**config.mk**
```make
export PLATFORM = asap7
export DESIGN_NAME = l2_request_arbiter
export DESIGN_NICKNAME = d
export VERILOG_FILES = /design/src/rtl/cache_pkg.sv /design/src/rtl/rr_priority_select.sv /design/src/rtl/l2_request_arbiter.sv
export SDC_FILE = /design/constraint.sdc
export NUM_CORES = 1
export LEC_CHECK = 0
export ABC_AREA = 1
export BUFFER_PORTS_ARGS = -buffer_cell BUFx4_ASAP7_75t_R
export CAP_MARGIN = 20
export CORE_MARGIN = 0.5
export CORE_UTILIZATION = 46
export CORNER = BC
export CTS_BUF_LIST = BUFx16f_ASAP7_75t_R
export DETAILED_ROUTE_END_ITERATION = 16
export PLACE_DENSITY = 0.76
export SYNTH_ARGS = -nofsm -noshare
export SYNTH_HDL_FRONTEND = slang
export SYNTH_SLANG_ARGS = --single-unit
```
**constraint.sdc**
```tcl
# times in ps, capacitances in fF
create_clock -name clk -period 260 [get_ports clk]
set_input_delay 39 -clock clk [delete_from_list [all_inputs] [get_ports clk]]
set_output_delay 39 -clock clk [all_outputs]
set_load 0.5 [all_outputs]
```
**src/rtl/cache_pkg.sv**
```systemverilog
// Shared types and default geometry for the L2 request arbiter and its helpers.
package cache_pkg;

  localparam int DEF_ADDR_WIDTH    = 32;
  localparam int DEF_DATA_WIDTH    = 32;
  localparam int DEF_NUM_L1_CACHES = 4;

  typedef enum logic [1:0] {
    IDLE      = 2'd0,
    ISSUE     = 2'd1,
    WAIT_RESP = 2'd2,
    RESPOND   = 2'd3
  } arb_state_t;

endpackage

```
**src/rtl/rr_priority_select.sv**
```systemverilog
// Combinational round-robin pick: first set request bit at or above ptr_i, wrapping past N-1 to 0.
module rr_priority_select #(
  parameter  int N  = 4,
  localparam int IW = $clog2(N)
) (
  input  logic [N-1:0]  req_i,
  input  logic [IW-1:0] ptr_i,
  output logic          found_o,
  output logic [IW-1:0] idx_o
);

  logic [N-1:0]         hit;
  logic [N-1:0][IW-1:0] cand;

  // cand[gi] is the requester sitting gi places after the pointer.
  for (genvar gi = 0; gi < N; gi++) begin : g_cand
    logic [IW:0] sum;
    assign sum      = {1'b0, ptr_i} + (IW+1)'(gi);
    assign cand[gi] = (sum >= (IW+1)'(N)) ? IW'(sum - (IW+1)'(N)) : sum[IW-1:0];
    assign hit[gi]  = req_i[cand[gi]];
  end

  always_comb begin
    found_o = |hit;
    idx_o   = '0;
    for (int k = N - 1; k >= 0; k--) begin
      if (hit[k]) idx_o = cand[k];
    end
  end

endmodule

```
**src/rtl/l2_request_arbiter.sv**
```systemverilog
// Round-robin arbiter funnelling NUM_L1_CACHES L1 requesters onto one L2 command port,
// one outstanding transaction at a time, with a response timeout.
module l2_request_arbiter
  import cache_pkg::*;
#(
  parameter int ADDR_WIDTH    = DEF_ADDR_WIDTH,
  parameter int DATA_WIDTH    = DEF_DATA_WIDTH,
  parameter int NUM_L1_CACHES = DEF_NUM_L1_CACHES,
  parameter int RESP_TIMEOUT  = 255
) (
  input  logic                                     clk,
  input  logic                                     reset,
  input  logic [NUM_L1_CACHES-1:0]                 l1_req,
  input  logic [NUM_L1_CACHES-1:0]                 l1_write,
  input  logic [NUM_L1_CACHES-1:0][ADDR_WIDTH-1:0] l1_addr,
  input  logic [NUM_L1_CACHES-1:0][DATA_WIDTH-1:0] l1_wdata,
  output logic [NUM_L1_CACHES-1:0]                 l1_ready,
  output logic [DATA_WIDTH-1:0]                    l1_rdata,
  output logic                                     l2_valid,
  output logic                                     l2_write,
  output logic [ADDR_WIDTH-1:0]                    l2_addr,
  output logic [DATA_WIDTH-1:0]                    l2_wdata,
  input  logic                                     l2_accept,
  input  logic                                     l2_resp_valid,
  input  logic [DATA_WIDTH-1:0]                    l2_rdata,
  output logic [$clog2(NUM_L1_CACHES)-1:0]         grant_id,
  output logic                                     busy,
  output logic                                     timeout_err
);

  localparam int IW = $clog2(NUM_L1_CACHES);
  localparam int CW = (RESP_TIMEOUT < 1) ? 1 : $clog2(RESP_TIMEOUT + 1);

  arb_state_t               state_q;
  logic [IW-1:0]            rr_ptr_q;
  logic [IW-1:0]            rr_ptr_d;
  logic [IW-1:0]            grant_q;
  logic [NUM_L1_CACHES-1:0] ready_q;
  logic [NUM_L1_CACHES-1:0] grant_onehot;
  logic [DATA_WIDTH-1:0]    rdata_q;
  logic                     l2_valid_q;
  logic                     write_q;
  logic [ADDR_WIDTH-1:0]    addr_q;
  logic [DATA_WIDTH-1:0]    wdata_q;
  logic                     busy_q;
  logic                     tmo_err_q;
  logic [CW-1:0]            count_q;

  logic                     sel_found;
  logic [IW-1:0]            sel_idx;

  rr_priority_select #(
    .N (NUM_L1_CACHES)
  ) u_rr_select (
    .req_i   (l1_req),
    .ptr_i   (rr_ptr_q),
    .found_o (sel_found),
    .idx_o   (sel_idx)
  );

  assign grant_onehot = NUM_L1_CACHES'(1) << grant_q;
  assign rr_ptr_d     = (grant_q == IW'(NUM_L1_CACHES - 1)) ? '0 : grant_q + 1'b1;

  always_ff @(posedge clk or negedge reset) begin
    if (!reset) begin
      state_q    <= IDLE;
      rr_ptr_q   <= '0;
      grant_q    <= '0;
      ready_q    <= '0;
      rdata_q    <= '0;
      l2_valid_q <= 1'b0;
      write_q    <= 1'b0;
      addr_q     <= '0;
      wdata_q    <= '0;
      busy_q     <= 1'b0;
      tmo_err_q  <= 1'b0;
      count_q    <= '0;
    end else begin
      ready_q <= '0;
      case (state_q)
        IDLE: begin
          if (sel_found) begin
            grant_q    <= sel_idx;
            write_q    <= l1_write[sel_idx];
            addr_q     <= l1_addr[sel_idx];
            wdata_q    <= l1_wdata[sel_idx];
            l2_valid_q <= 1'b1;
            busy_q     <= 1'b1;
            state_q    <= ISSUE;
          end
        end
        ISSUE: begin
          if (l2_accept) begin
            l2_valid_q <= 1'b0;
            count_q    <= '0;
            state_q    <= WAIT_RESP;
          end
        end
        WAIT_RESP: begin
          // A strobe arriving on the timeout cycle still wins over the timeout.
          if (l2_resp_valid) begin
            rdata_q <= l2_rdata;
            ready_q <= grant_onehot;
            state_q <= RESPOND;
          end else if (count_q == CW'(RESP_TIMEOUT)) begin
            rdata_q   <= '1;
            tmo_err_q <= 1'b1;
            ready_q   <= grant_onehot;
            state_q   <= RESPOND;
          end else begin
            count_q <= count_q + 1'b1;
          end
        end
        RESPOND: begin
          rr_ptr_q <= rr_ptr_d;
          busy_q   <= 1'b0;
          state_q  <= IDLE;
        end
        default: state_q <= IDLE;
      endcase
    end
  end

  assign l1_ready    = ready_q;
  assign l1_rdata    = rdata_q;
  assign l2_valid    = l2_valid_q;
  assign l2_write    = write_q;
  assign l2_addr     = addr_q;
  assign l2_wdata    = wdata_q;
  assign grant_id    = grant_q;
  assign busy        = busy_q;
  assign timeout_err = tmo_err_q;

endmodule

```
=== After elaboration in Yosys (flattened, before gate mapping) ===
Index checks and enable logic that the tools add are counted.

* Eq/ne operators: 10
* Multiplexer cells: 41
* Shift operators: 1
* Order comparisons: 9
* Bitwise gates (word level): 1
* Reductions and logical operators: 13
* $add $sub $neg: 9

{| class="wikitable"
|+ Operator list
! operator !! count
|-
| 32-bit binary-select mux with 2-bit select || 2
|-
| 32-bit two-way mux || 4
|-
| 2-bit two-way mux || 13
|-
| 8-bit two-way mux || 3
|-
| 8-bit one-hot mux with 2 select lines || 1
|-
| 2-bit by 3-bit less-than comparator with 1-bit output (second input constant) || 5
|-
| 4-bit two-way mux || 3
|-
| 1-bit binary-select mux with 2-bit select || 5
|-
| 3-bit >= comparator (second input constant) || 3
|-
| 3-bit AND reduction || 3
|-
| 8-bit by 1-bit adder with 8-bit output (second input constant) || 1
|-
| 8-bit == test (second input constant) || 1
|-
| 2-bit inequality test (second input constant) || 4
|-
| 2-bit one-hot mux with 4 select lines || 1
|-
| 2-bit nonzero test || 4
|-
| 2-bit by 1-bit subtractor with 2-bit output (second input constant) || 4
|-
| 1-bit two-way mux || 7
|-
| 2-bit by 2-bit adder with 3-bit output (second input constant) || 2
|-
| 2-bit == test (second input constant) || 3
|-
| 2-bit AND reduction || 3
|-
| 1-bit one-hot mux with 2 select lines || 2
|-
| 4-bit AND reduction || 1
|-
| 4-bit OR reduction || 1
|-
| 1-bit by 2-bit left shift with 4-bit output (first input constant) || 1
|-
| 7 further kinds || 7
|}

* Logic and storage cells: 96
* Output and inout bits: 106
* Input port bits: 300
* Register bits after elaboration: 118

=== Logic depth before layout (Yosys ltp) ===
Gate-level depths: netlist of run 1.

* Depth in word-level cells: 11
* Depth in mapped cells: 14
* Gate-level depth less buffers: 12

=== Hierarchy ===
Synthesis of run 1 repeated with hierarchy kept, for this count alone.

* Cells, all modules: 904
* Area total of the unflattened synthesis: 117.573 um^2

{| class="wikitable"
|+ By module, submodules not included
! module !! instances !! area an instance (um^2) !! seq. area each (um^2) !! cells an instance
|-
| l2_request_arbiter || 1 || 112.514 || 44.731 || 854
|-
| rr_priority_select || 1 || 5.059 || 0.000 || 50
|}

=== Least setup slack after synthesis of run 1 ===
Ideal clock, no wire load.

* Kind: register to register
* From: reg rr_ptr_q[0]
* To: reg wdata_q[2] (netlist: l2_wdata[2])
* Path buffers: 3
* Data required time: 245.1 ps
* Clock period less this slack: 264.7 ps
* Arrival time: 249.8 ps
* Cell stages (with the launch flop): 14
* Library setup time: 14.9 ps
* Setup slack: -4.7 ps
* Path through: DFFASRHQNx1 BUFx6f XOR2x1 NOR2x1 NOR2x1 NOR2x1 NOR2x1 OAI21x1 INVx1 BUFx3 BUFx2 AOI21x1 AOI21x1 NAND2x1

* Longest elaborated chain between the ends: 11
* Elaborated cells between the ends (all ways): 31
* Classes of those cells: 7 x add/sub; 4 x order compare; 18 x mux; 2 x reduce/logical

{| class="wikitable"
|+ RTL lines
! what !! RTL line !! source
|-
| start, declared || l2_request_arbiter.sv:35 || <nowiki>logic [IW-1:0] rr_ptr_q;</nowiki>
|-
| start signal, assigned || l2_request_arbiter.sv:115 || <nowiki>rr_ptr_q <= rr_ptr_d;</nowiki>
|-
| 2-bit by 2-bit adder with 3-bit output || rr_priority_select.sv:18 || <nowiki>assign sum = {1'b0, ptr_i} + (IW+1)'(gi);</nowiki>
|-
| 3-bit >= comparator or 2-bit by 1-bit subtractor with 2-bit output (tied branches) || rr_priority_select.sv:19 || <nowiki>assign cand[gi] = (sum >= (IW+1)'(N)) ? IW'(sum - (IW+1)'(N)) : sum[IW-1:0];</nowiki>
|-
| 2-bit two-way mux || rr_priority_select.sv:19 ||
|-
| 1-bit binary-select mux with 2-bit select || rr_priority_select.sv:20 || <nowiki>assign hit[gi] = req_i[cand[gi]];</nowiki>
|-
| 1-bit two-way mux (not written as such) || rr_priority_select.sv:20 ||
|-
| 2-bit two-way mux (4 in series) || rr_priority_select.sv:27 || <nowiki>if (hit[k]) idx_o = cand[k];</nowiki>
|-
| 32-bit binary-select mux with 2-bit select || l2_request_arbiter.sv:86 || <nowiki>wdata_q <= l1_wdata[sel_idx];</nowiki>
|-
| 32-bit two-way mux (not written as such) || l2_request_arbiter.sv:86 ||
|-
| end signal, assigned || l2_request_arbiter.sv:86 ||
|-
| end, declared || l2_request_arbiter.sv:44 || <nowiki>logic [DATA_WIDTH-1:0] wdata_q;</nowiki>
|}

Several ways; a longest one is shown, not always the timed one. The select of a mux whose other input is x is not followed.
A chain may end at the register's enable or synchronous reset.

=== Worst setup path in the final report of run 1 ===
* From: reg rr_ptr_q[0]
* To: reg wdata_q[17] (netlist: l2_wdata[17])

Same word-level chain as after synthesis.

==> metrics.txt, run 1 <==
result of the run finished, violations left; violated checks negative setup slack; worst hold path type primary input to flip-flop; Final Net Count between 1.5k and 2k; critical-path maximum fanout 26; final count of hold timing violations 0; library cells used by synthesis 26; latest clock arrival within the worst-skew pair about 47 ps; cell area after placement 180 um^2; Routed wire per std cell approximately 1.9 um; Flop pwr share ~18%; switching power of the nets 3.38 mW; clock sink count approximately 120; fraction of power consumed by the clock network 13.6%; ant diodes 0; wire length of the first global-routing pass around 5.3 mm; maximum vdd drop 18.4 mV; half-perimeter wire length after placement around 2.7 mm; H-tree level count 4; TritonCTS clock tree done; Inserted Clock Buffers 17; post-layout instance count excluding filler cells about 1.8k; Initial Utilization a little under half; relative max-transition margin between 70 and 80%; clock edge transition at the registers on the reported setup and hold paths around 10 ps; number of design-rule violations left by the first detailed-router iteration roughly 190; critical path arrival slightly below 300 ps; layout cell share with drive strength beyond 1 roughly two fifths; placed insts ~1.7k; standby leakage power around 110 nW; part of the cycle the worst path needs 103%; routed via count 11.0k; maximum number of pins on one net before global-route repair between 40 and 50; maximum buffer depth of the clock tree 2; Comb pwr share between 60% and 70%; Layout fillers 1535; netlist area before placement between 100 and 150 um^2; cell-internal power ~4.2 mW; final worst-path setup slack -8.19 ps; fin. max-slew vios 0; core area between 200 and 300 um^2; classification of the worst setup path flip-flop to flip-flop; total wire length 3.40 mm; final-report setup violation count 64; drt pass-1 iters 4; share of synthesized area occupied by flip-flops and latches 35.0%; number of flip-flops and latches in the synthesized netlist approximately 120; setup repair after global routing missed its margin true; total of max-cap violations 0; power density over cell area between 30000 and 40000 nW/um^2; placer congestion estimate 0.591; root buffer selected by CTS BUFx16f; area growth from synthesis to layout 49.0%; Worst EP required slightly below 300 ps; sw frac approximately 44%; transition time of the tightest slew-check pin 91.2 ps; Setup crit start kind flip-flop; maximum frequency from static timing analysis between 3000 and 4000 MHz; final routed DRC violation total 0; final worst clock skew 5.13 ps; Port Buffers slightly above 400; ANT nets after route 0; Congestion Overflow GR 0; Critical Path End Type flip-flop; cell area after layout 191 um^2; Synthesis Warnings 1; floorplan die height 17.7 um; synthesized instance count around 1.1k; total global routing track utilization a little over an eighth; Placement Rows slightly above 60; width of the chip around 18 um; sum of internal, switching and leakage power between 7 and 8 mW; average cell area after synthesis around 0.12 um^2; via density per instance a little over 6; Die Outline Area around 310 um^2; via count of the first global-routing pass roughly 11k; post-layout min period roughly 270 ps; total I/O pin count between 400 and 500
==> registers in the layout, summed over array words and instances (netlist names) <==
signal,flops
l1_rdata,32
l2_addr,32
l2_wdata,32
count_q,8
l1_ready,4
grant_id,2
rr_ptr_q,2
state_q,2
busy,1
l2_valid,1
l2_write,1
timeout_err,1
==> area by class of cell <==
| type | count | area [um^2] | area share (%) |
|---|---|---|---|
| Clock buffer | 17 | 5.45 | 2.86 |
| Clock inverter | 15 | 1.85 | 0.972 |
| Inverter | 282 | 12.4 | 6.51 |
| Multi-Input combinational cell | 650 | 66.8 | 35.0 |
| Sequential cell | 118 | 44.7 | 23.5 |
| Tap cell | 122 | 3.56 | 1.87 |
| Tie cell | 118 | 5.16 | 2.71 |
| Timing Repair Buffer | 472 | 50.7 | 26.6 |
==> layer usage <==
| metal | vias up | global-route usage [%] | routed length, um |
|---|---|---|---|
| M1 | 4328 | - | - |
| M2 | 5615 | 27.2 | 1090 |
| M3 | 819 | 25.1 | 1600 |
| M4 | 247 | 7.57 | 490 |
| M5 | 0 | 5.32 | 222 |
| M6 | 0 | 0 | 0 |
| M7 | - | 0 | 0 |
==> critical path: stages (launching register included) <==
cell	delay (ps)
DFFASRHQNx1	51
BUFx3	24
NAND2x2	12
NAND2x1	10
NAND2x1	17
BUFx6f	16
AO21x1	15
OAI21x1	17
INVx3	22
BUFx12f	21
OR2x2	19
NAND2x1	8
NAND2x1	10
==> metrics by stage <==
stage | hold WS [ps] | util (%) | TNS [ps] | setup WS (ps)
5_1_grt | 0.909 | 69.6 | -855 | -15.8
3_5_place_dp | 37.7 | 65.7 | -5.13 | -1.40
3_3_place_gp | 37.4 | 65.7 | 0 | 2.13
4_1_cts | 1.52 | 68.7 | -5.52 | -1.52
6_report | 3.33 | 69.6 | -197 | -8.19
2_1_floorplan | 22.1 | - | -91.9 | -1.72
==> cell families after synthesis <==
logic type / Yosys count / share of synthesized area, %
and+or+nand+nor: 340 / 23.5
buffers and inverters: 336 / 13.0
AOI/OAI and AO/OA: 304 / 27.7
DFF: 118 / 35.0
xor gates and xnor gates: 6 / 0.764
other: 1 / 0.0342
==> cell usage in the layout, fill, tap and decap left out, types with 8 or more instances in the layout <==
master,n
AND3x1,11
AO21x1,13
AOI21x1,169
BUFx12f,8
BUFx16f,18
BUFx3,28
BUFx4,406
BUFx6f,25
DFFASRHQNx1,118
INVx1,279
NAND2x1,182
NOR2x1,79
OA21x2,45
OA22x2,32
OAI21x1,44
OR2x2,52
TIEHIx1,118
==> power by group through the flow <==
stage          Clock, mW  Combinational (mW)  Sequential [mW]
3_3_place_gp           0                4.91             1.36
6_report            1.04                5.22             1.36
4_1_cts             1.04                5.01             1.35
3_5_place_dp           0                4.95             1.37
2_1_floorplan          0                3.59             1.35
5_1_grt             1.07                5.46             1.37
==> final timing paths <==
path | startpoint | to | slack [ps] | cells past startpoint
setup reg to reg | rr_ptr_q[0]$_DFFE_PN0P_ | l2_wdata[17]$_DFFE_PN0P_ | -8 | 12
hold reg to reg | timeout_err$_DFFE_PN0P_ | timeout_err$_DFFE_PN0P_ | 38 | 1
hold / removal | l2_resp_valid | timeout_err$_DFFE_PN0P_ | 3 | 2
max in group asynchronous | reset | l2_wdata[1]$_DFFE_PN0P_ | 171 | 3
min in group asynchronous | reset | l2_addr[22]$_DFFE_PN0P_ | 9 | 2
setup / recovery | rr_ptr_q[0]$_DFFE_PN0P_ | l2_wdata[17]$_DFFE_PN0P_ | -8 | 12
==> synthesized netlist by cell type <==
master       number  area share, %
AND2x2            6           0.41
NAND2x1         182             12
TIEHIx1           1          0.034
XOR2x1            1           0.14
NAND2x2           3           0.34
AO21x1           13           0.89
XNOR2x2           2           0.25
NOR2x2            1           0.11
XOR2x2            3           0.38
BUFx2            38            2.2
OR2x2            52            3.6
AND4x1            1          0.080
BUFx3            15            1.0
AOI21x1         169             15
NOR2x1           83            5.7
OA21x2           45            3.6
AND3x1           11           0.75
INVx3             1          0.057
OA22x2           32            3.6
INVx1           280            9.6
BUFx6f            1           0.11
DFFASRHQNx1     118             35
INVx2             1          0.046
AO31x2            1           0.18
OAI21x1          44            4.0
NAND3x1           1           0.13
==> repair_timing <==
| item | CTS | global route |
|---|---|---|
| pin swaps | 1 | 7 |
| hold buffers | 1 | 0 |
| gates resized for setup | 4 | 22 |
| setup endpoints to repair | 37 | 66 |
| endpoints found under the hold margin | 2 | 0 |
| setup buffers | 4 | 7 |
| cloned | 0 | 4 |
(Power assumes the default switching activity.)
==> run 2: changes to the inputs <==
--- a/config.mk
+++ b/config.mk
@@ -11,7 +11,7 @@
 export CORE_MARGIN = 0.5
 export CORE_UTILIZATION = 46
 export CORNER = BC
-export CTS_BUF_LIST = BUFx16f_ASAP7_75t_R
+export CTS_BUF_LIST = BUFx4_ASAP7_75t_R BUFx8_ASAP7_75t_R BUFx16f_ASAP7_75t_R
 export DETAILED_ROUTE_END_ITERATION = 16
 export PLACE_DENSITY = 0.76
 export SYNTH_ARGS = -nofsm -noshare
==> metrics.txt, run 2 (synthesis gave the netlist of run 1 again) <==
most common library cell in the layout ignoring fill and taps BUFx4; Setup Total Neg Slack -434 ps; latest clock arrival within the worst-skew pair between 70 and 80 ps; worst hold path type primary input to flip-flop; width of the chip between 15 and 20 um; fin. max-slew vios 0; maximum vdd drop around 18 mV; H-tree level count 4; ant diodes 0; standby leakage power between 100 and 150 nW; Port Buffers 405; power density over cell area ~37000 nW/um^2; final routed DRC violation total 0; Routed wire per std cell between 1.5 and 2 um; TritonCTS clock tree done; Inserted Clock Buffers 17; wire length of the first global-routing pass between 6 and 7 mm; transition time of the tightest slew-check pin 122 ps; total wire length approximately 4.1 mm; post-layout min period about 270 ps; Congestion Overflow GR 0; half-perimeter wire length after placement ~2.7 mm; violated checks negative setup slack; Setup crit start kind flip-flop; maximum buffer depth of the clock tree 2; drt pass-1 iters 4; slowest cell on the critical path DFFASRHQNx1; hold path startpoint l1_addr[73]; ANT nets after route 0; Die Outline Area 312 um^2; relative max-transition margin about 62%; routed via count approximately 13k; slowest stage delay, CP roughly 52 ps; sum of internal, switching and leakage power between 8 and 9 mW; clock sink count ~120; total of max-cap violations 0; Placement Rows 61; via density per instance approximately 6.0; root buffer selected by CTS BUFx4; maximum number of pins on one net before global-route repair 43; area growth from synthesis to layout 71.3%; setup repair after global routing missed its margin true; Worst path most repeated cell NAND2x1; Critical Path, Cell by Cell BUFx3, NAND2x2, NAND2x1, NAND2x1, AND3x1, INVx1, OAI21x1, NAND2x2, BUFx12f, AOI21x1, AOI21x1, NAND2x1; maximum frequency from static timing analysis roughly 3700 MHz; commonest cells after routing, fill and taps aside 409 x BUFx4, 377 x BUFx2, 278 x INVx1; final worst clock skew roughly 6.8 ps; Min Hold Slack slightly below 1 ps; layout cell share with drive strength beyond 1 roughly half; Critical Path End Type flip-flop; number of design-rule violations left by the first detailed-router iteration roughly 170; critical-path maximum fanout 18; Worst EP required 323 ps; Initial Utilization a little under half; total I/O pin count 406; core area between 200 and 300 um^2; placer congestion estimate slightly below 0.6; worst reg2reg startpoint rr_ptr_q[0]$_DFFE_PN0P_; clock edge transition at the registers on the reported setup and hold paths 13 ps; Layout fillers about 1.2k; classification of the worst setup path flip-flop to flip-flop; launch point of the worst path rr_ptr_q[0]$_DFFE_PN0P_; final worst-path setup slack -10.7 ps; final count of hold timing violations 0; result of the run finished, violations left; floorplan die height approximately 18 um; via count of the first global-routing pass between 10k and 15k; Final Net Count ~2.3k; final-report setup violation count 66; critical path arrival around 330 ps; part of the cycle the worst path needs 104%; total global routing track utilization 15.3%
## run 2: critical path: cells and delay by family, from the launching register on
kind / cells / cell delay [ps]
AND/OR/NAND/NOR: 6 / 93
buffers and inverters: 3 / 58
flip-flops: 1 / 52
AO/OA/AOI/OAI: 3 / 41
## run 2: worst paths after layout
| check | endpoint | slack [ps] | depth (start not counted) |
|---|---|---|---|
| worst max-delay path | l2_wdata[20]$_DFFE_PN0P_ | -11 | 12 |
| worst min-delay path | l2_addr[9]$_DFFE_PN0P_ | 1 | 5 |
| worst max register to register | l2_wdata[20]$_DFFE_PN0P_ | -11 | 12 |
| worst min register to register | grant_id[1]$_DFFE_PN0P_ | 48 | 1 |
| max in group asynchronous | l2_wdata[29]$_DFFE_PN0P_ | 202 | 4 |
| min in group asynchronous | l1_rdata[14]$_DFFE_PN0P_ | 3 | 4 |
## run 2: metrics by stage
| step | instances | util, % | cell area [um^2] | setup WS, ps |
|---|---|---|---|---|
| 6_report | 2175 | 80.0 | 219 | -10.7 |
| 5_1_grt | 2175 | 80.0 | 219 | -18.6 |
| 4_1_cts | 2138 | 78.2 | 214 | -2.02 |
| 3_5_place_dp | 1746 | 65.7 | 180 | -1.40 |
| 3_3_place_gp | 1746 | 65.7 | 180 | 2.13 |
| 2_1_floorplan | 1222 | - | 133 | -1.72 |
## run 2: power breakdown
part / total, mW / internal (mW) / switching [mW]
Combinational: 5.66 / 2.73 / 2.93
Clock: 1.05 / 0.640 / 0.407
Sequential: 1.35 / 1.16 / 0.191
Total: 8.06 / 4.53 / 3.53
## run 2: metal layers
metal	routed length (um)	part of all wire [%]	GRT usage, %
M6	0	0	0
M5	182	4.5	4.60
M7	0	0	0
M2	1250	30	31.1
M3	2130	52	32.8
M4	530	13	6.08
## run 2: cell type report
| cell class | instances | area [um^2] | share of cell area (%) |
|---|---|---|---|
| flip-flops and latches | 118 | 44.7 | 20.4 |
| tie cells | 118 | 5.16 | 2.36 |
| well taps | 122 | 3.56 | 1.62 |
| clock buffers | 17 | 5.23 | 2.39 |
| repair buffers | 853 | 79.5 | 36.3 |
| multi-input cells | 650 | 66.6 | 30.4 |
| clock inverters | 15 | 1.85 | 0.845 |
| inverters | 282 | 12.4 | 5.68 |
## run 2: repair_timing
| action | CTS | global route |
|---|---|---|
| gates cloned | 1 | 6 |
| endpoints found under the setup margin | 59 | 66 |
| pin swaps | 4 | 9 |
| gates resized for setup | 13 | 17 |
| hold buffers | 357 | 20 |
| endpoints found under the hold margin | 128 | 20 |
| setup buffers | 2 | 11 |
